==> src/rtl/rf_writeback_arbiter.sv <==
// rf_writeback_arbiter: shares the register-file write port between the in-order
// pipeline writeback stage and an out-of-order long-latency unit. Long-unit results
// are buffered in a small FIFO; the pipeline has priority, and a starvation counter
// forces the long unit through after STARVE_LIMIT lost cycles. A per-register busy
// scoreboard reports pending long-latency destinations to decode.
// Optional feature: define RF_ARB_PERF_EN to add pipe_stall_cnt / long_full_cnt.
module rf_writeback_arbiter #(
  parameter int unsigned XLEN         = 32,
  parameter int unsigned LQ_DEPTH     = 2,
  parameter int unsigned STARVE_LIMIT = 4
) (
  input  logic            clk,
  input  logic            rst,
  input  logic            pipe_wr_valid,
  output logic            pipe_wr_ready,
  input  logic [4:0]      pipe_wr_addr,
  input  logic [XLEN-1:0] pipe_wr_data,
  input  logic            long_valid,
  output logic            long_ready,
  input  logic [4:0]      long_addr,
  input  logic [XLEN-1:0] long_data,
  input  logic            issue_mark,
  input  logic [4:0]      issue_rd,
  input  logic [4:0]      rs1_addr,
  input  logic [4:0]      rs2_addr,
  output logic            rs1_busy,
  output logic            rs2_busy,
  output logic            rf_write,
  output logic [4:0]      rf_waddr,
  output logic [XLEN-1:0] rf_wdata
`ifdef RF_ARB_PERF_EN
  ,
  output logic [15:0]     pipe_stall_cnt,
  output logic [15:0]     long_full_cnt
`endif
);

  localparam int unsigned PW = (LQ_DEPTH > 1) ? $clog2(LQ_DEPTH) : 1;
  localparam int unsigned CW = $clog2(LQ_DEPTH + 1);
  localparam int unsigned SW = $clog2(STARVE_LIMIT + 1);
  localparam logic [CW-1:0] FULL_CNT   = CW'(LQ_DEPTH);
  localparam logic [PW-1:0] LAST_PTR   = PW'(LQ_DEPTH - 1);
  localparam logic [SW-1:0] STARVE_MAX = SW'(STARVE_LIMIT);

  logic [4:0]      r_q_addr [LQ_DEPTH];
  logic [XLEN-1:0] r_q_data [LQ_DEPTH];
  logic [PW-1:0]   r_wr_ptr;
  logic [PW-1:0]   r_rd_ptr;
  logic [CW-1:0]   r_count;
  logic [SW-1:0]   r_starve;
  logic [31:0]     r_busy;
  logic            r_src_long;

  logic            w_empty;
  logic            w_full;
  logic            w_force;
  logic            w_grant_long;
  logic            w_pipe_xfer;
  logic            w_push;
  logic            w_grant_any;
  logic [4:0]      w_sel_addr;
  logic [XLEN-1:0] w_sel_data;
  logic [31:0]     w_busy_nxt;

  // Arbitration: pipeline first unless the FIFO head has starved long enough.
  always_comb begin
    w_empty       = (r_count == '0);
    w_full        = (r_count == FULL_CNT);
    w_force       = !w_empty && (r_starve == STARVE_MAX);
    w_grant_long  = !w_empty && (w_force || !pipe_wr_valid);
    pipe_wr_ready = !w_force;
    long_ready    = !w_full;
    w_pipe_xfer   = pipe_wr_valid && pipe_wr_ready;
    w_push        = long_valid && !w_full;
    w_grant_any   = w_grant_long || w_pipe_xfer;
    w_sel_addr    = w_grant_long ? r_q_addr[r_rd_ptr] : pipe_wr_addr;
    w_sel_data    = w_grant_long ? r_q_data[r_rd_ptr] : pipe_wr_data;
  end

  // FIFO storage; contents are don't-care until the occupancy count covers them.
  always_ff @(posedge clk) begin
    if (w_push) begin
      r_q_addr[r_wr_ptr] <= long_addr;
      r_q_data[r_wr_ptr] <= long_data;
    end
  end

  // FIFO pointers and occupancy.
  always_ff @(posedge clk) begin
    if (rst) begin
      r_wr_ptr <= '0;
      r_rd_ptr <= '0;
      r_count  <= '0;
    end else begin
      if (w_push)
        r_wr_ptr <= (r_wr_ptr == LAST_PTR) ? '0 : r_wr_ptr + 1'b1;
      if (w_grant_long)
        r_rd_ptr <= (r_rd_ptr == LAST_PTR) ? '0 : r_rd_ptr + 1'b1;
      case ({w_push, w_grant_long})
        2'b10:   r_count <= r_count + 1'b1;
        2'b01:   r_count <= r_count - 1'b1;
        default: r_count <= r_count;
      endcase
    end
  end

  // Starvation counter: counts cycles a waiting long result loses to the pipeline.
  always_ff @(posedge clk) begin
    if (rst)
      r_starve <= '0;
    else if (w_empty || w_grant_long)
      r_starve <= '0;
    else if (r_starve != STARVE_MAX)
      r_starve <= r_starve + 1'b1;
  end

  // Registered write port; x0 targets complete the handshake but never write.
  always_ff @(posedge clk) begin
    if (rst) begin
      rf_write   <= 1'b0;
      rf_waddr   <= '0;
      rf_wdata   <= '0;
      r_src_long <= 1'b0;
    end else begin
      rf_write   <= w_grant_any && (w_sel_addr != 5'd0);
      r_src_long <= w_grant_long;
      if (w_grant_any) begin
        rf_waddr <= w_sel_addr;
        rf_wdata <= w_sel_data;
      end
    end
  end

  // Scoreboard next state: clear on long-unit commit, then set on issue so set wins.
  always_comb begin
    w_busy_nxt = r_busy;
    if (rf_write && r_src_long)
      w_busy_nxt[rf_waddr] = 1'b0;
    if (issue_mark && (issue_rd != 5'd0))
      w_busy_nxt[issue_rd] = 1'b1;
    w_busy_nxt[0] = 1'b0;
  end

  // Scoreboard register.
  always_ff @(posedge clk) begin
    if (rst)
      r_busy <= '0;
    else
      r_busy <= w_busy_nxt;
  end

  // Decode hazard queries; no bypass of same-cycle commits.
  always_comb begin
    rs1_busy = r_busy[rs1_addr];
    rs2_busy = r_busy[rs2_addr];
  end

`ifdef RF_ARB_PERF_EN
  // Saturating performance counters for pipeline stalls and long-unit backpressure.
  always_ff @(posedge clk) begin
    if (rst) begin
      pipe_stall_cnt <= '0;
      long_full_cnt  <= '0;
    end else begin
      if (pipe_wr_valid && !pipe_wr_ready && (pipe_stall_cnt != 16'hFFFF))
        pipe_stall_cnt <= pipe_stall_cnt + 1'b1;
      if (long_valid && w_full && (long_full_cnt != 16'hFFFF))
        long_full_cnt <= long_full_cnt + 1'b1;
    end
  end
`endif

endmodule

==> config.mk <==
export PLATFORM = ihp-sg13g2
export DESIGN_NAME = rf_writeback_arbiter
export DESIGN_NICKNAME = d
export VERILOG_FILES = /design/src/rtl/rf_writeback_arbiter.sv
export SDC_FILE = /design/constraint.sdc
export NUM_CORES = 1
export LEC_CHECK = 0
export BUFFER_PORTS_ARGS = -buffer_cell sg13g2_buf_1
export CAP_MARGIN = 20
export CORE_ASPECT_RATIO = 0.8
export CORE_MARGIN = 17
export CORE_UTILIZATION = 61
export DETAILED_ROUTE_END_ITERATION = 6
export PLACE_DENSITY = 0.9
export SLEW_MARGIN = 20
export SYNTH_ARGS = -nofsm -noshare
export SYNTH_HDL_FRONTEND = slang
export SYNTH_SLANG_ARGS = --single-unit
==> constraint.sdc <==
create_clock -name clk -period 1.62 [get_ports clk]
set_input_delay 0.324 -clock clk [delete_from_list [all_inputs] [get_ports clk]]
set_output_delay 0.324 -clock clk [all_outputs]
set_load 0.1 [all_outputs]
---- Word level (Yosys, flattened, before mapping) ----
Memories as Yosys holds them, arrays and structs flattened. A register that Yosys moved wholly into a read port is not among the register bits.
Cells that the tools add are included.
storage, ports and cells
  register bits after elaboration ......... 78
  bits in writable memories ............... 74
  bits of input ports ..................... 94
  output and inout port bits .............. 42
  word-level logic and storage cells ...... 73
  memories ................................ 2
operators by class
  add/subtract/negate cells ............... 5
  order comparisons ....................... 6
  equality and inequality tests ........... 5
  multiplexer cells ....................... 21
  bitwise operators ....................... 3
  reduce and logical (&&, ||, !) cells .... 21
memory list
  name      depth  bits a word  rd ports  clocked after memory_dff  write ports  line  text
  r_q_data  2      32           1         1                         1            46    logic [XLEN-1:0] r_q_data [LQ_DEPTH];
  r_q_addr  2      5            1         1                         1            45    logic [4:0] r_q_addr [LQ_DEPTH];
operators with widths
  cell                   number
  $mux W32               3
  $and A32 B32 Y32       1
  $not A32 Y32           1
  $or A32 B32 Y32        1
  $lt A5 B6 Y1 const B   4
  $mux W1                12
  $bmux W1 S5            2
  $demux W1 S5           2
  $ge A5 B1 Y1 const B   2
  $reduce_bool A5 Y1     2
  $logic_and A1 B1 Y1    9
  $mux W5                1
  $eq A2 B2 Y1 const B   2
  $logic_not A1 Y1       4
  $pmux W2 S2            1
  $add A3 B1 Y3 const B  1
  $eq A3 B3 Y1 const B   1
  $logic_or A1 B1 Y1     3
  $ne A3 B3 Y1 const B   1
  $add A1 B1 Y1 const B  2
  $add A2 B1 Y2 const B  1
  $eq A2 B1 Y1 const B   1
  $logic_not A2 Y1       1
  $reduce_bool A2 Y1     1
  other kinds (2)        2

---- Depth between registers and ports, before layout ----
Gate-level depths: netlist of the first run.
  word-level depth ........................ 9
  depth in mapped cells ................... 9
  depth with buffers taken out ............ 5

---- Least setup slack after synthesis of the first run ----
OpenSTA, ideal clock, no wires.
  path kind ............................... input port to output port
  from .................................... in rs2_addr[1]
  to ...................................... out rs2_busy
  arrival ................................. 1.592 ns
  required time ........................... 1.296 ns
  path slack .............................. -0.296 ns
  stages .................................. 6
  buffers on the path ..................... 1
  cells stage by stage .................... buf_2 mux4_1 nand2_1 o21ai_1 a221oi_1 o21ai_1
between the ends
  cells in the longest elaborated chain, start to end .. 2
RTL lines
  what                           line  text
  from (decl)                    25    input logic [4:0] rs2_addr,
  $bmux W1 S5                    155   rs2_busy = r_busy[rs2_addr];
  $mux W1 (not written as such)  155
  to (decl)                      27    output logic rs2_busy,
Every way passes these cells. The select of a mux whose other input is x is not followed.

---- Final worst setup path of the first run ----
  from .................................... reg r_busy[20]
  to ...................................... out rs2_busy
between the ends
  cells in the longest elaborated chain, start to end .. 2
RTL lines
  what                           line  text
  from (decl)                    51    logic [31:0] r_busy;
  from (signal assigned)         149   r_busy <= w_busy_nxt;
  $bmux W1 S5                    155
  $mux W1 (not written as such)  155
Every way passes these cells. The select of a mux whose other input is x is not followed.

==> reports/results.ini, run 1 <==
[run_status]
status=complete, but fails checks
violations=fanout limit

[grt]
grt_first_pass_wirelength_um=45450
first_global_vias=6534
grt_max_degree=17
antenna_found_initial=0
grt.total_usage_pct=11.56
overflow=0

[min_path]
hold_path_depth=2
min_from=long_data[18]
hold-path-endpoint=r_q_data[0][18]$_DFFE_PP_
hp-class=primary input to flop

[route]
drtPass1Iterations=4
viasPerCell=5.780
detail-route-antenna-nets=0
wirelength_um=29480
wl_metal4_um=1414
routedWlPerCell_um=27.07
route.metal3.wl_um=12490
remaining_drc_errors=0
drt_iter0_drc=357
vias=6294
wl_metal2_um=15550

[clock_network]
cts_sinks=152
ctsHoldBuffers=0
root_buffer=buf_8
clk_latency_ns=0.37
clockBufferDepth=3
cts_tree=done
path_clk_slew_ns=0.02
cts_buffers=49
cts.htree.levels=5

[worst_setup_path]
critPathSlowestCell=dfrbpq_2
rrSetupSlack_ns=0.14
path_cells=mux4_1 -> nand2_1 -> o21ai_1 -> a221oi_1 -> o21ai_1 -> buf_8
path_delay_family=compound AO/OA/AOI/OAI gates
r2r_end=rf_wdata[6]$_SDFFE_PP0P_
endpoint_kind=primary output
critical_path_class=flop to primary output
critPathLaunchType=flop
cpPeakStageDelay_ns=0.21
r2r_cells=7
rr_startpoint=r_starve[1]$_SDFFE_PP0P_
arrival_ns=1.28
crit_top_cell=o21ai_1
critPathBufInv=1
crit_fanout=3
worstPathRequired_ns=1.30

[synth]
synth_comb_area_leader=multiplexers
seq_area_frac_synth_pct=53.91
synth_compound_area_share_pct=11.53
synth_cell_types=28
ys_ff_latch=152
yosysWarnings=1
synth.avg_cell_area_sq_um=19.00
syn-cell-area_sq_mm=0.01381
synthXorXnorAreaFrac_pct=0.3153
synth.mux.area_fraction_pct=15.15
syn_inst=727
yosys.area_share.simple_pct=14.46

[floorplanning]
core-area_sq_mm=0.02216
dieWidth_um=202.2
die_area_sq_mm=0.03410
initial_core_util_pct=62.33
io_pins=136
fp-row-count=35
nWellTaps=0
die_h_um=168.6

[timing]
fin_worst_skew_ns=0.004684
tightest_slew_ns=0.4457
slew_headroom_pct=82.22
max_freq_mhz=624.8
slew_violations=0
drv_fanout=1
setup_viol=0
period_needed_ns=1.600
hold_viol=0
rsz0062_at_grt=true
post-route-period-util_pct=98.80

[place]
port_buffers=135
gp_congestion=0.5409
hpwl_um=22030

[flow_run]
drv_cap=0

[layout]
post-route-util_pct=78.98
drive_gt1_share_pct=7.254
insertedDiodeCount=0
area_growth_syn_to_layout_pct=26.72
fill_cells=899
layout.nets=1177

[power]
total_power_mw=11.66
cellPowerDensity_mw_per_mm2=666.1
ir_drop_v=0.03060
p_leak_nw=412.3

-- timing repair --
action	CTS	global route
endpoints found under the setup margin	2	19
setup buffers	0	6
resized for setup	6	7
pin swaps	2	7
-- registers in the layout, indices dropped and copies added, names as in the netlist, named ones only --
name / cells
r_q_data: 64
rf_write: 1
r_starve: 3
r_rd_ptr: 1
rf_wdata: 32
r_q_addr: 10
r_busy: 31
r_count: 2
rf_waddr: 5
r_wr_ptr: 1
r_src_long: 1
-- where the power goes --
part	total, mW	internal, mW	switching (mW)
logic	1.41	0.575	0.838
clock network	4.23	2.94	1.30
registers	6.01	5.79	0.226
-- routing by layer --
metal / part of all wire, % / GRT usage (%)
Metal5: 0.088 / 0
Metal2: 53 / 29.98
Metal4: 4.8 / 0.5697
Metal3: 42 / 17.36
-- layout by cell type, fill, tap and decap left out, drive strengths merged, types with 3 or more instances in the layout --
cell    count
a21oi      51
a221oi      3
a22oi      22
and2        6
buf       260
dfrbpq    152
inv        12
mux2       88
mux4       13
nand2      74
nand2b     15
nand3      41
nand3b      4
nor2       38
nor2b      45
nor3       12
o21ai      92
tiehi     152
-- worst max path at each step --
stage,cells past startpoint,to,slack [ns],start
2_1_floorplan,6,rs2_busy,-0.24,rs2_addr[1]
3_3_place_gp,7,rs1_busy,0.04,rs1_addr[2]
3_5_place_dp,7,rs2_busy,0.007,rs2_addr[0]
4_1_cts,6,rs2_busy,0.003,r_busy[23]$_SDFF_PP0_
5_1_grt,6,rs2_busy,-0.05,r_busy[20]$_SDFF_PP0_
6_report,6,rs2_busy,0.02,r_busy[20]$_SDFF_PP0_
-- cell families (layout without fill, tap and decap cells) --
| family | after synthesis | after routing |
|---|---|---|
| xor gates and xnor gates | 3 | 3 |
| DFF | 152 | 152 |
| and+or+nand+nor | 240 | 240 |
| buffers and inverters | 61 | 272 |
| AOI/OAI and AO/OA | 169 | 169 |
| other | 1 | 152 |
| muxes | 101 | 101 |
-- final cells by class --
cell class / instances / area, sq um / share of cell area (%)
timing repair buffer: 211 / 1638 / 9.360
tie: 152 / 1103 / 6.302
clock buffer: 49 / 1504 / 8.593
sequential: 152 / 7463 / 42.64
clock inverter: 8 / 43.55 / 0.2488
multi-input combinational: 513 / 5730 / 32.74
inverter: 4 / 21.77 / 0.1244
-- cells in the mapped netlist --
master | instances | area [sq um]
a21o_1 | 1 | 12.70
a21oi_1 | 51 | 462.7
a221oi_1 | 3 | 43.55
a22oi_1 | 22 | 238.7
and2_1 | 6 | 54.43
and3_1 | 2 | 25.40
buf_1 | 24 | 174.2
buf_16 | 2 | 90.72
buf_2 | 24 | 217.7
buf_4 | 4 | 58.06
buf_8 | 3 | 70.76
dfrbpq_1 | 152 | 7446
inv_1 | 4 | 21.77
mux2_1 | 88 | 1597
mux4_1 | 13 | 495.3
nand2_1 | 74 | 537.1
nand2b_1 | 15 | 136.1
nand3_1 | 41 | 372.0
nand3b_1 | 4 | 50.80
nor2_1 | 38 | 275.8
nor2b_1 | 45 | 408.2
nor3_1 | 12 | 108.9
nor4_1 | 1 | 10.89
o21ai_1 | 92 | 834.6
or2_1 | 2 | 18.14
tiehi | 1 | 7.258
xnor2_1 | 2 | 29.03
xor2_1 | 1 | 14.52
-- through the flow --
step                cell area, sq um  worst slack, ns  instances  hold WS (ns)   TNS, ns
floorplan                      14990          -0.2386        878        0.2900   -0.4042
global placement               15890          0.04044       1026        0.2706         0
detailed placement             15890         0.007129       1026        0.2757         0
CTS                            17450         0.003449       1083        0.1409         0
global route                   17500         -0.04592       1089        0.1420  -0.08857
finish                         17500          0.01952       1089        0.1595         0
(Power assumes the default switching activity.)
==> inputs of run 2 (changes only) <==
--- a/config.mk
+++ b/config.mk
@@ -12,7 +12,6 @@
 export CORE_UTILIZATION = 61
 export DETAILED_ROUTE_END_ITERATION = 6
 export PLACE_DENSITY = 0.9
-export SLEW_MARGIN = 20
 export SYNTH_ARGS = -nofsm -noshare
 export SYNTH_HDL_FRONTEND = slang
 export SYNTH_SLANG_ARGS = --single-unit
==> constraint.sdc (replaced) <==
create_clock -name clk -period 1.62 [get_ports clk]
set_input_delay 0.324 -clock clk [delete_from_list [all_inputs] [get_ports clk]]
set_output_delay 0.324 -clock clk [all_outputs]
set_load 0.05 [all_outputs]
==> run 2 against run 1 <==
Against the previous run:
- the flow still finishes with violations (fanout limit)
- global-route usage is 0.057 points higher
- first-iteration DRC count is 6.7% higher
- register-to-register slack hardly changed
- worst hold slack better by 0.0052 ns
- clock-buffer cell count stayed put
- clock power hardly changed
==> reports/results.ini, run 2 (synthesis gave the netlist of run 1 again) <==
[run_status]
status=complete, but fails checks
violations=fanout limit

[clock_network]
cts_buffers=49  ; unchanged
cts.htree.levels=5  ; unchanged
path_clk_slew_ns=0.03  ; about the same
clockBufferDepth=3  ; unchanged
cts_sinks=152  ; unchanged
clk_latency_ns=0.36  ; about the same
cts_tree=done
root_buffer=buf_8

[floorplanning]
die_h_um=168.6  ; unchanged
core-area_sq_mm=0.02216  ; unchanged
dieWidth_um=202.2  ; unchanged
initial_core_util_pct=62.33  ; unchanged
nWellTaps=0  ; unchanged
fp-row-count=35  ; unchanged
io_pins=136  ; unchanged
die_area_sq_mm=0.03410  ; unchanged

[timing]
setup_viol=0  ; unchanged
period_needed_ns=1.611  ; +0.01039 ns
fin_hold_ws_ns=0.1647  ; +0.005182 ns
rsz0062_at_grt=true
hold_viol=0  ; unchanged
setup_slack_ns=0.009131  ; -0.01039 ns
tightest_slew_ns=0.4173  ; -0.02848 ns
slew_violations=0  ; unchanged
fin_worst_skew_ns=0.006054  ; +0.001370 ns
slew_headroom_pct=83.36  ; +1.1 points
max_freq_mhz=620.8  ; -0.64%
post-route-period-util_pct=99.44  ; +0.64 points
drv_fanout=1  ; unchanged

[place]
gp_congestion=0.5423  ; +0.26%
port_buffers=135  ; unchanged
dp_cells=1029  ; +0.29%
hpwl_um=22070  ; +0.15%
place_ws_ns=0.01114  ; +0.004010 ns

[layout]
drive_gt1_share_pct=7.268  ; +0.013 points
largest_reg_flops=64  ; unchanged
multiInputGateArea_sq_mm=0.005732  ; about the same
fill_cells=835  ; -7.1%
layout_commonest_cell=buf_1
area_growth_syn_to_layout_pct=26.82  ; about the same
regArea_sq_mm=0.007457  ; about the same
layout.nets=1175  ; -0.17%
fin_cells=1087  ; -0.18%
layout_common_cells=buf_1 (187), tiehi (152), dfrbpq_1 (146)
regMostFlops=r_q_data
insertedDiodeCount=0  ; unchanged
top_regs=r_q_data: 64 flops, rf_wdata: 32 flops, r_busy: 31 flops

[route]
routedWlPerCell_um=27.08  ; about the same
remaining_drc_errors=0  ; unchanged
vias=6353  ; +0.94%
detail-route-antenna-nets=0  ; unchanged
drtPass1Iterations=4  ; unchanged
drt_iter0_drc=381  ; +6.7%
viasPerCell=5.845  ; +1.1%
wirelength_um=29440  ; -0.14%

[grt]
grt_max_degree=17  ; unchanged
first_global_vias=6435  ; -1.5%
grt.total_usage_pct=11.62  ; +0.057 points
overflow=0  ; unchanged
antenna_found_initial=0  ; unchanged
grt_first_pass_wirelength_um=45720  ; +0.60%

[worst_setup_path]
worstPathRequired_ns=1.30  ; about the same
critPathLaunchType=flop
arrival_ns=1.29  ; about the same
endpoint_kind=primary output
critical_path_class=flop to primary output
crit_fanout=3  ; unchanged

[power]
total_power_mw=11.49  ; -1.5%
p_leak_nw=423.4  ; +2.7%
ir_drop_v=0.009976  ; -67%
cellPowerDensity_mw_per_mm2=655.8  ; -1.5%

[flow_run]
drv_cap=0  ; unchanged

[min_path]
hp-class=primary input to flop

-- run 2: cell types whose count changed in the layout (fill, tap and decap cells not counted), sizes merged --
cell and delta:
buf -2
-- run 2: worst max-delay path, cell delays in order (launching register included) --
cell and delay (ns):
dfrbpq_1 0.23, mux4_1 0.20, nand3_1 0.10, o21ai_1 0.07
a221oi_1 0.06, o21ai_1 0.14, buf_8 0.13
-- run 2: area by class of cell --
cell class	count	share of cell area, %
inverters	4	0.1243
tie cells	152	6.297
repair buffers	209	9.456
multi-input cells	513	32.72
clock inverters	8	0.2486
clock buffers	49	8.586
flip-flops and latches	152	42.57
-- run 2: through the flow --
step	setup TNS [ns]	util (%)	instance area [sq um]
after floorplan	0	-	14910
after global placement	0	71.91	15940
after detailed placement	0	71.91	15940
after CTS	0	78.93	17490
after global routing	-0.09130	79.04	17520
final	0	79.04	17520
-- run 2: final timing paths --
| kind | startpoint | endpoint | slack (ns) | cells after the start |
|---|---|---|---|---|
| worst max register to register | r_starve[1]$_SDFFE_PP0P_ | rf_wdata[4]$_SDFFE_PP0P_ | 0.13 | 8 |
| worst min register to register | rf_wdata[12]$_SDFFE_PP0P_ | rf_wdata[12]$_SDFFE_PP0P_ | 0.28 | 2 |
| worst min-delay path | long_data[4] | r_q_data[1][4]$_DFFE_PP_ | 0.16 | 2 |
| worst max-delay path | r_busy[27]$_SDFF_PP0_ | rs2_busy | 0.009 | 6 |
-- run 2: metal layers --
metal / GRT usage, % / vias up / wire (um)
Metal1: - / 3258 / -
Metal2: 29.98 / 2861 / 15420
Metal3: 17.78 / 230 / 12610
Metal4: 0.2782 / 4 / 1382
Metal5: 0 / - / 22
-- run 2: repair_timing --
item / 4_1_cts / 5_1_grt
pin swaps: 1 / 4
setup buffers: 0 / 1
gates resized for setup: 4 / 7
endpoints found under the setup margin: 2 / 3
gates cloned: 0 / 0
hold buffers: 0 / 0
-- run 2: report_power, final --
| group | internal, mW | total (mW) | switching (mW) |
|---|---|---|---|
| clock network | 2.94 | 4.23 | 1.29 |
| registers | 5.78 | 6.00 | 0.217 |
| logic | 0.582 | 1.26 | 0.679 |
| total | 9.30 | 11.5 | 2.18 |
==> inputs of run 3 (changes only) <==
--- a/config.mk
+++ b/config.mk
@@ -7,11 +7,14 @@
 export LEC_CHECK = 0
 export BUFFER_PORTS_ARGS = -buffer_cell sg13g2_buf_1
 export CAP_MARGIN = 20
+export CELL_PAD_IN_SITES_DETAIL_PLACEMENT = 2
+export CELL_PAD_IN_SITES_GLOBAL_PLACEMENT = 2
 export CORE_ASPECT_RATIO = 0.8
 export CORE_MARGIN = 17
-export CORE_UTILIZATION = 61
+export CORE_UTILIZATION = 42
 export DETAILED_ROUTE_END_ITERATION = 6
-export PLACE_DENSITY = 0.9
+export PLACE_DENSITY = 0.89
+export SLEW_MARGIN = 20
 export SYNTH_ARGS = -nofsm -noshare
 export SYNTH_HDL_FRONTEND = slang
 export SYNTH_SLANG_ARGS = --single-unit
==> run 3 against run 2 <==
Against the previous run:
- the run still ends with fanout limit unresolved
- sequential power barely moved
- wire length increased by 23%
- clock-buffer cell count unchanged
- non-clock buffer count rose by 4
- power increased by 1.3%
- combinational power rose by 5%
- clock power grew 2%
- flip-flop and latch count is the same
- clock skew decreased by 0.0014 ns
- highest routed layer is now Metal4
==> reports/results.ini, run 3 (synthesis gave the netlist of run 1 again) <==
[min_path]
hold-path-endpoint=r_q_data[1][13]$_DFFE_PP_
hold_path_depth=2  ; unchanged
min_from=long_data[13]
hp-class=primary input to flop

[layout]
layout_commonest_cell=buf_1
layout_common_cells=buf_1 (196), tiehi (152), dfrbpq_1 (143)
layout.nets=1179  ; +0.34%
fill_cells=1927  ; +130%
largest_reg_flops=64  ; unchanged
insertedDiodeCount=0  ; unchanged
post-route-util_pct=54.77  ; -24 points
drive_gt1_share_pct=6.966  ; -0.30 points
area_growth_syn_to_layout_pct=27.22
regMostFlops=r_q_data
final_area_sq_mm=0.01757  ; +0.31%
top_regs=r_q_data: 64 flops, rf_wdata: 32 flops, r_busy: 31 flops

[power]
cellPowerDensity_mw_per_mm2=662.5  ; +1.0%
total_power_mw=11.64  ; +1.3%
ir_drop_v=0.01564  ; +57%
p_leak_nw=996.7  ; +140%

[route]
detail-route-antenna-nets=0  ; unchanged
vias=6407  ; +0.85%
routedWlPerCell_um=33.25  ; +23%
drt_iter0_drc=321  ; -16%
drtPass1Iterations=4  ; unchanged
wirelength_um=36280  ; +23%
remaining_drc_errors=0  ; unchanged
viasPerCell=5.873  ; +0.48%

[clock_network]
path_clk_slew_ns=0.03  ; about the same
cts.htree.levels=5  ; unchanged
root_buffer=buf_8
cts_buffers=49  ; unchanged
clk_latency_ns=0.37  ; about the same
cts_sinks=152  ; unchanged
clockBufferDepth=3  ; unchanged
cts_tree=done

[floorplanning]
core-area_sq_mm=0.03208  ; +45%
dieWidth_um=236.8  ; +17%
die_h_um=196.2  ; +16%
initial_core_util_pct=43.06  ; -19 points
die_area_sq_mm=0.04645  ; +36%
fp-row-count=42  ; +20%
io_pins=136  ; unchanged
nWellTaps=0  ; unchanged

[timing]
post-route-period-util_pct=98.84  ; -0.59 points
setup_viol=0  ; unchanged
slew_violations=0  ; unchanged
slew_headroom_pct=81.41  ; -2.0 points
period_needed_ns=1.601  ; -0.009581 ns
drv_fanout=1  ; unchanged
tightest_slew_ns=0.4662  ; +0.04889 ns
max_freq_mhz=624.5  ; +0.60%
fin_worst_skew_ns=0.004639  ; -0.001415 ns
hold_viol=0  ; unchanged
setup_tns_ns=0  ; unchanged
fin_hold_ws_ns=0.1576  ; -0.007080 ns
rsz0062_at_grt=true

[worst_setup_path]
critPathSlowestCell=dfrbpq_2
path_cells=mux2_1 -> a221oi_1 -> nor3_1 -> a22oi_1 -> nand3_1 -> buf_8
worstPathRequired_ns=1.30  ; about the same
critical_path_class=flop to primary output
critPathLaunchType=flop
path_delay_family=compound AO/OA/AOI/OAI gates
arrival_ns=1.28  ; about the same
critPathBufInv=1  ; unchanged
endpoint_kind=primary output
crit_fanout=3  ; unchanged
r2r_end=rf_wdata[28]$_SDFFE_PP0P_
r2r_cells=6  ; -2
cpPeakStageDelay_ns=0.19  ; -0.04 ns
rr_startpoint=r_starve[1]$_SDFFE_PP0P_
rrSetupSlack_ns=0.13  ; about the same

[grt]
first_global_vias=7209  ; +12%
grt.total_usage_pct=10.45  ; -1.2 points
grt_max_degree=17  ; unchanged
overflow=0  ; unchanged
antenna_found_initial=0  ; unchanged
grt_first_pass_wirelength_um=55340  ; +21%

[run_status]
status=complete, but fails checks
violations=fanout limit

[flow_run]
drv_cap=0  ; unchanged

[place]
gp_congestion=0.5429  ; +0.11%
place_area_sq_mm=0.01598  ; +0.30%
port_buffers=135  ; unchanged
hpwl_um=25630  ; +16%

[run 3: changes by cell type in the layout (fill, tap and decap cells not counted), sizes merged]
cell	before	now
buf	258	262
[run 3: report_power, final]
| part | internal (mW) | switching [mW] |
|---|---|---|
| Sequential | 5.78 | 0.233 |
| Combinational | 0.586 | 0.739 |
| Clock | 2.94 | 1.36 |
[run 3: layer usage]
layer	track usage, %	wire length [um]
Metal2	26.67	20490
Metal3	15.97	15170
Metal4	0.1838	614
Metal5	0	0
[run 3: area by class of cell]
type / count / area, sq um / area share [%]
flip-flops and latches: 152 / 7463 / 42.47
multi-input cells: 513 / 5728 / 32.60
repair buffers: 213 / 1709 / 9.726
clock inverters: 8 / 43.55 / 0.2478
inverters: 4 / 21.77 / 0.1239
clock buffers: 49 / 1504 / 8.560
tie cells: 152 / 1103 / 6.278
[run 3: worst max-delay path by stage]
stage / startpoint / endpoint / slack, ns / cells past startpoint
after CTS: r_busy[6]$_SDFF_PP0_ / rs1_busy / -0.02 / 6
after detailed placement: rs2_addr[0] / rs2_busy / 0.02 / 7
after global routing: r_busy[6]$_SDFF_PP0_ / rs1_busy / -0.08 / 6
final: r_busy[2]$_SDFF_PP0_ / rs1_busy / 0.02 / 6
after floorplan: rs1_addr[2] / rs1_busy / 0.03 / 5
after global placement: rs2_addr[0] / rs2_busy / 0.07 / 7
[run 3: repair_timing]
| action | 4_1_cts | 5_1_grt |
|---|---|---|
| setup buffers | 3 | 0 |
| pin swaps | 4 | 8 |
| hold buffers | 0 | 0 |
| gates resized for setup | 2 | 8 |
| endpoints found under the setup margin | 1 | 5 |
[run 3: stage by stage]
stage	std cells	worst slack (ns)
floorplan	878	0.02961
global placement	1031	0.06639
detailed placement	1031	0.02272
CTS	1091	-0.01747
global route	1091	-0.08450
finish	1091	0.01871
